File: src/rtl/serial_adder_n.sv
// Bit-serial adder: one full-adder slice reused over WIDTH cycles, with a start/busy/done handshake.
// Define SERIAL_ADDER_N_SUB_EN to add a 'sub' port that selects a - b (cout=1 means no borrow).
module serial_adder_n #(
  parameter int WIDTH = 8
) (
  input  logic             clk,
  input  logic             rst,
  input  logic             start,
  input  logic [WIDTH-1:0] a,
  input  logic [WIDTH-1:0] b,
  input  logic             cin,
`ifdef SERIAL_ADDER_N_SUB_EN
  input  logic             sub,
`endif
  output logic             busy,
  output logic             done,
  output logic [WIDTH-1:0] sum,
  output logic             cout
);

  localparam int CNT_W = $clog2(WIDTH);
  localparam logic [1:0] IDLE = 2'd0;
  localparam logic [1:0] RUN  = 2'd1;
  localparam logic [1:0] DONE = 2'd2;
  localparam logic [CNT_W-1:0] LAST = CNT_W'(WIDTH - 1);

  logic [1:0]       state_q, state_d;
  logic [CNT_W-1:0] cnt_q, cnt_d;
  logic [WIDTH-1:0] a_sh_q, a_sh_d;
  logic [WIDTH-1:0] b_sh_q, b_sh_d;
  logic [WIDTH-1:0] acc_q, acc_d;
  logic [WIDTH-1:0] sum_q, sum_d;
  logic             carry_q, carry_d;
  logic             cout_q, cout_d;
  logic [WIDTH-1:0] load_b;
  logic             load_c;
  logic [1:0]       fa;

  // Two half adders plus an OR; returns {carry, sum}.
  function automatic logic [1:0] fa_slice(input logic x, input logic y, input logic ci);
    logic s1, c1, c2;
    s1 = x ^ y;
    c1 = x & y;
    c2 = s1 & ci;
    return {c1 | c2, s1 ^ ci};
  endfunction

  always_comb begin
    load_b = b;
    load_c = cin;
`ifdef SERIAL_ADDER_N_SUB_EN
    // Two's-complement subtract: invert b and force the initial carry.
    if (sub) begin
      load_b = ~b;
      load_c = 1'b1;
    end
`endif
  end

  always_comb begin
    state_d = state_q;
    cnt_d   = cnt_q;
    a_sh_d  = a_sh_q;
    b_sh_d  = b_sh_q;
    acc_d   = acc_q;
    sum_d   = sum_q;
    carry_d = carry_q;
    cout_d  = cout_q;
    fa      = fa_slice(a_sh_q[0], b_sh_q[0], carry_q);
    case (state_q)
      IDLE, DONE: begin
        if (start) begin
          state_d = RUN;
          a_sh_d  = a;
          b_sh_d  = load_b;
          carry_d = load_c;
          cnt_d   = '0;
        end else begin
          state_d = IDLE;
        end
      end
      RUN: begin
        acc_d   = {fa[0], acc_q[WIDTH-1:1]};
        carry_d = fa[1];
        a_sh_d  = a_sh_q >> 1;
        b_sh_d  = b_sh_q >> 1;
        cnt_d   = cnt_q + 1'b1;
        // Only the final slice publishes to sum/cout; partial shifts stay internal.
        if (cnt_q == LAST) begin
          state_d = DONE;
          sum_d   = {fa[0], acc_q[WIDTH-1:1]};
          cout_d  = fa[1];
          cnt_d   = '0;
        end
      end
      default: state_d = IDLE;
    endcase
  end

  always_ff @(posedge clk or posedge rst) begin
    if (rst) begin
      state_q <= IDLE;
      cnt_q   <= '0;
      a_sh_q  <= '0;
      b_sh_q  <= '0;
      acc_q   <= '0;
      sum_q   <= '0;
      carry_q <= 1'b0;
      cout_q  <= 1'b0;
    end else begin
      state_q <= state_d;
      cnt_q   <= cnt_d;
      a_sh_q  <= a_sh_d;
      b_sh_q  <= b_sh_d;
      acc_q   <= acc_d;
      sum_q   <= sum_d;
      carry_q <= carry_d;
      cout_q  <= cout_d;
    end
  end

  assign busy = (state_q == RUN);
  assign done = (state_q == DONE);
  assign sum  = sum_q;
  assign cout = cout_q;

endmodule

File: config.mk
export PLATFORM = asap7
export DESIGN_NAME = serial_adder_n
export DESIGN_NICKNAME = d
export VERILOG_FILES = /design/src/rtl/serial_adder_n.sv
export SDC_FILE = /design/constraint.sdc
export NUM_CORES = 1
export LEC_CHECK = 0
export ABC_AREA = 0
export BUFFER_PORTS_ARGS = -buffer_cell BUFx2_ASAP7_75t_R
export CAP_MARGIN = 20
export CORE_MARGIN = 1.2
export CORE_UTILIZATION = 57
export CORNER = BC
export CTS_CLUSTER_DIAMETER = 5
export DETAILED_ROUTE_END_ITERATION = 10
export PLACE_DENSITY = 0.81
export REMOVE_ABC_BUFFERS = 1
export SETUP_SLACK_MARGIN = 50.0
export SYNTH_ARGS = -nofsm -noshare
export SYNTH_HDL_FRONTEND = slang
export SYNTH_SLANG_ARGS = --single-unit
File: constraint.sdc
# times in ps, capacitances in fF
create_clock -name clk -period 200 [get_ports clk]
set_clock_uncertainty 5 [all_clocks]
set_input_delay 30 -clock clk [delete_from_list [all_inputs] [get_ports clk]]
set_output_delay 30 -clock clk [all_outputs]
set_load 5 [all_outputs]
==> metrics.md, run 1 <==
| Metric | Value |
|---|---|
| Initial DRC Count | `a little under 60` |
| CP Class | `reg -> out` |
| Largest cells by area after synthesis | `DFFASRHQNx1 (54%), AO221x1 (8.2%), AND3x1 (7.5%)` |
| First-pass DRT Iterations | `4` |
| Placer Congestion | `between 0.5 and 0.6` |
| Ys flop type | `DFFASRHQNx1` |
| Unrepaired setup endpoints after global routing | `true` |
| Yosys top cell area share | `a little over half` |
| Data required time of the critical path | `roughly 170 ps` |
| LEAKAGE | `15.3 nW` |
| CP endpoint kind | `output pin` |
| Area of the multi-input gates | `between 9 and 10 sq um` |
| Syn Area/Cell | `0.160 sq um` |
| Largest net degree at the start of global routing | `39` |
| Core area | `roughly 44 sq um` |
| CTS H-tree depth | `2` |
| Global-route wire length before repair | `around 800 um` |
| CTS sink count | `38` |
| Vias in the first global route | `between 1500 and 2000` |
| Peak VDD IR | `about 0.0095 V` |
| WP data arrival | `about 150 ps` |
| Die Width | `about 9 um` |
| DRT Wirelength | `approximately 500 um` |
| Worst Tran Pin Value | `~87 ps` |
| Max cap viols | `0` |
| Final instance area | `between 30 and 40 sq um` |
| Share of cells above drive strength 1 | `around 31%` |
| Total number of vias | `approximately 1900` |
| Seq/Total Area, Yosys | `a little over half` |
| Final net count | `278` |
| Clock Latency Late Sink | `between 40 and 50 ps` |
| Pwr Density | `roughly 46000 nW/um^2` |
| Count leader, synth | `DFFASRHQNx1` |
| Setup ws final | `roughly 19 ps` |
| Die H | `between 9 and 10 um` |
| TritonCTS Buffers | `5` |
| Remaining Overflow, GRT | `0` |
| Port bufs | `30` |
| CTS tree | `done` |
| Crit path launch type | `flip-flop` |
| Mapped cell area | `26.7 sq um` |
| Max transition margin | `roughly 73%` |
| FF+latch count, synth | `38` |
| Worst hold path class | `in -> reg` |
| Final setup viols | `0` |
| Max Clk Rate | `around 5500 MHz` |
| Initial Util | `61.0%` |
| Ant diodes | `0` |
| Crit-path max FO | `5` |
| Root Driver | `BUFx2` |
| Minimum clock period | `181 ps` |
| Fin. Hold Viols | `0` |
| Avg Vias per Cell | `between 6 and 7` |
| HPWL Detailed | `between 300 and 400 um` |
| Period utilization | `around 90%` |
| Antenna-violating nets left | `0` |
| Cell variety after synth | `27` |
| Gr usage total | `7.36%` |
| Asr flop ratio synth | `100%` |
| Mapped Cells | `approximately 170` |
| Slew Viols, Final | `0` |
| Largest area contributor in the netlist | `DFFASRHQNx1` |
| Area delta synth->final | `29.1%` |
| Reg clk slew, reported paths | `~28 ps` |
| DP Worst Slack | `between 20 and 25 ps` |
| Register area | `around 14 sq um` |
| Status | `finished, final reports clean` |
| Fill cells | `215` |
| Row count | `24` |
| Yosys warning total | `1` |
| Top cells by count, synth | `DFFASRHQNx1 (38), INVx1 (33), AND3x1 (23)` |
| Die area | `between 80 and 90 sq um` |
| WL/cell | `1.65 um` |
| Io pins | `31` |
| Post-DP Area | `31.3 sq um` |
| CTS Buffer Depth | `2` |
| # DRC | `0` |
[path summary, 6_finish.rpt]
check                            from   endpoint  slack, ps  cells after the start
max in group asynchronous         rst     sum[7]        157                      3
max                        state_q[0]       done         19                      3
min reg2reg                  acc_q[1]   acc_q[1]         35                      1
min                              a[6]  a_sh_q[6]          5                      3
min in group asynchronous         rst  a_sh_q[7]          7                      3
max reg2reg                state_q[0]     sum[6]         21                      3
[critical path, stage by stage, from the launching register on]
cell and delay (ps):
DFFASRHQNx1 53, BUFx3 22, AND2x4 16, BUFx6f 13
[state kept, by name, indices dropped and copies added, names as in the netlist]
register / count
a_sh_q: 8
acc_q: 7
b_sh_q: 8
carry_q: 1
cnt_q: 3
cout: 1
state_q: 2
sum: 8
[metrics by stage]
step                power, mW  std cells  hold slack (ps)  utilization (%)  TNS (ps)
floorplan                1.12        191             27.6                -      -173
global placement         1.23        276             33.5             71.6         0
detailed placement       1.26        276             34.6             71.6         0
CTS                      1.52        301             5.46             77.3         0
global route             1.63        306             2.58             78.7         0
finish                   1.57        306             5.03             78.7         0
[placed cells by master, fill, tap and decap left out]
master,Yosys,layout
AND2x4,0,1
INVx2,0,3
OA21x2,1,1
AO221x1,15,15
INVx3,1,1
AOI21x1,16,16
NOR3x1,1,1
DFFASRHQNx1,38,38
OA31x2,2,2
OR5x1,1,1
BUFx3,3,35
TIEHIx1,1,38
FAx1,1,1
AND4x1,9,9
AO32x1,2,2
BUFx12,0,1
BUFx2,7,27
INVx1,33,30
AO31x2,2,2
AO21x1,1,1
OA211x2,1,1
NOR2x1,1,1
BUFx8,0,1
AND3x1,23,23
OAI21x1,1,1
NAND2x1,1,1
INVx4,1,2
NAND2x2,1,1
BUFx6f,2,2
[repair_timing]
item                                   4_1_cts  5_1_grt
resized for setup                            7       12
pin swaps                                    0        2
setup endpoints to repair                   48       42
setup buffers                               14        5
endpoints found under the hold margin        3        0
hold buffers                                 3        0
[routing by layer]
layer / global-route usage (%) / up-vias / routed length, um
M5: 3.19 / 0 / 20
M4: 2.46 / 24 / 48
M2: 14.7 / 1053 / 164
M6: 0 / 0 / 0
M3: 15.4 / 143 / 270
M1: - / 716 / -
M7: 0 / - / 0
[layout make-up]
| cell class | instances | share of cell area [%] |
|---|---|---|
| clock buffer | 7 | 2.24 |
| tap | 48 | 4.07 |
| timing repair buffer | 59 | 14.4 |
| multi-input combinational | 80 | 27.6 |
| clock inverter | 1 | 0.254 |
| inverter | 35 | 4.79 |
| sequential | 38 | 41.8 |
| tie | 38 | 4.83 |
[kinds of logic after synthesis]
family,synth area share [%]
and+or+nand+nor,13.6
buffers and inverters,10.4
other,0.164
AOI/OAI and AO/OA,21.0
adders and majority gates,0.765
DFF,54.0
[report_power, final]
group          total [mW]  leakage, nW  internal (mW)  switching (mW)
Combinational       0.807         10.2          0.380           0.428
Sequential          0.575         4.47          0.482          0.0929
Clock               0.192        0.663         0.0932          0.0985
Total                1.57         15.3          0.955           0.619
No activity file was read; power rests on OpenSTA's default activity.
==> run 2: changes to the inputs <==
--- a/config.mk
+++ b/config.mk
@@ -8,7 +8,6 @@
 export ABC_AREA = 0
 export BUFFER_PORTS_ARGS = -buffer_cell BUFx2_ASAP7_75t_R
 export CAP_MARGIN = 20
-export CORE_MARGIN = 1.2
 export CORE_UTILIZATION = 57
 export CORNER = BC
 export CTS_CLUSTER_DIAMETER = 5
==> constraint.sdc (replaced) <==
# times in ps, capacitances in fF
create_clock -name clk -period 201 [get_ports clk]
set_clock_uncertainty 5 [all_clocks]
set_input_delay 30.15 -clock clk [delete_from_list [all_inputs] [get_ports clk]]
set_output_delay 30.15 -clock clk [all_outputs]
set_load 5 [all_outputs]
==> metrics.md, run 2 (synthesis gave the netlist of run 1 again) <==
| Metric | Value |
|---|---|
| Setup ws final | `25.5 ps` |
| Crit path launch type | `flip-flop` |
| TritonCTS Buffers | `5` |
| Row count | `25` |
| CP Class | `reg -> reg` |
| WP data arrival | `roughly 200 ps` |
| WL/cell | `between 1 and 1.5 um` |
| Root Driver | `BUFx2` |
| CTS H-tree depth | `2` |
| Worst hold path class | `in -> reg` |
| Clock Latency Late Sink | `approximately 39 ps` |
| CTS Buffer Depth | `2` |
| Placer Congestion | `0.513` |
| R2R depth | `4` |
| Slew Viols, Final | `0` |
| Data required time of the critical path | `223 ps` |
| First-pass DRT Iterations | `4` |
| Io pins | `31` |
| Remaining Overflow, GRT | `0` |
| Status | `finished, final reports clean` |
| Initial DRC Count | `89` |
| Share of cells above drive strength 1 | `32.3%` |
| LEAKAGE | `between 15 and 20 nW` |
| Reg clk slew, reported paths | `26 ps` |
| Antenna-violating nets left | `0` |
| Peak VDD IR | `~0.009 V` |
| Fill cells | `roughly 230` |
| DRT Wirelength | `between 400 and 500 um` |
| Hold path depth | `3` |
| Gr usage total | `7.87%` |
| Final net count | `280` |
| Die H | `8.84 um` |
| Die Width | `8.84 um` |
| # DRC | `0` |
| Highest-count cells in the layout ignoring fill and taps | `DFFASRHQNx1 (38), TIEHIx1 (38), BUFx3 (35), INVx1 (30), BUFx2 (26)` |
| HPWL Detailed | `295 um` |
| Die area | `78.1 sq um` |
| CP endpoint kind | `flip-flop` |
| CTS tree | `done` |
| Area delta synth->final | `31.3%` |
| Pwr Density | `~46000 nW/um^2` |
| Max cap viols | `0` |
| Ant diodes | `0` |
| Post-layout util | `76.3%` |
| Global-route wire length before repair | `approximately 770 um` |
| Max Clk Rate | `5700 MHz` |
| CTS sink count | `38` |
| Worst Tran Pin Value | `roughly 85 ps` |
| Period utilization | `87.3%` |
| Vias in the first global route | `approximately 1800` |
| Crit-path max FO | `20` |
| Core area | `~46 sq um` |
| Avg Vias per Cell | `6.20` |
| Max transition margin | `73.4%` |
| Total number of vias | `1923` |
| Unrepaired setup endpoints after global routing | `true` |
| Total Power | `1.61 mW` |
| Minimum clock period | `approximately 180 ps` |
| Fin. Hold Viols | `0` |
| Initial Util | `about 58%` |
| DP Worst Slack | `about 36 ps` |
| Largest net degree at the start of global routing | `39` |
| Port bufs | `30` |
| Final setup viols | `0` |
[run 2: repair_timing]
action                     CTS  global route
setup endpoints to repair   41            42
gates cloned                 1             0
pin swaps                   13             3
hold buffers                 2             0
setup buffers               14             8
gates resized for setup     14            10
hold endpoints to repair     2             0
[run 2: cell type report]
cell class	instances	area (sq um)	area share, %
Clock buffer	7	0.831	2.37
Timing Repair Buffer	60	5.18	14.8
Tie cell	38	1.66	4.75
Sequential cell	38	14.4	41.1
Multi-Input combinational cell	81	9.77	27.9
Clock inverter	1	0.0729	0.208
Tap cell	50	1.46	4.16
Inverter	35	1.65	4.70
[run 2: path summary, 6_finish.rpt]
kind	from	endpoint	slack (ps)
max	state_q[0]	cnt_q[2]	25
min	a[5]	a_sh_q[5]	7
max reg2reg	state_q[0]	cnt_q[2]	25
min reg2reg	acc_q[1]	acc_q[1]	34
max in group asynchronous	rst	acc_q[4]	157
min in group asynchronous	rst	cout	9
[run 2: critical path, cell delays in order, from the launching register on]
cell	delay, ps
DFFASRHQNx1	52
BUFx3	21
NAND2x1	14
OA21x2	38
OA31x2	30
[run 2: per-stage QoR]
stage                     setup TNS, ps  hold WS, ps  area, sq um  cells
after CTS                             0         6.06         34.2    302
after detailed placement              0         34.1         31.3    277
after global placement                0         33.8         31.3    277
final                                 0         6.60         35.0    310
after floorplan                    -147         27.8         27.1    191
after global routing                  0         4.43         35.0    310
[run 2: where the power goes]
group          total, mW  switching (mW)  internal (mW)
clock              0.198          0.0942          0.103
sequential         0.570          0.0902          0.480
combinational      0.843           0.438          0.405
[run 2: per-layer routing]
layer	GRT usage (%)	up-vias	routed length [um]
M1	-	723	-
M2	17.6	1010	145
M3	14.9	164	231
M4	2.50	26	59
M5	3.63	0	26
M6	0	0	0
M7	0	-	0
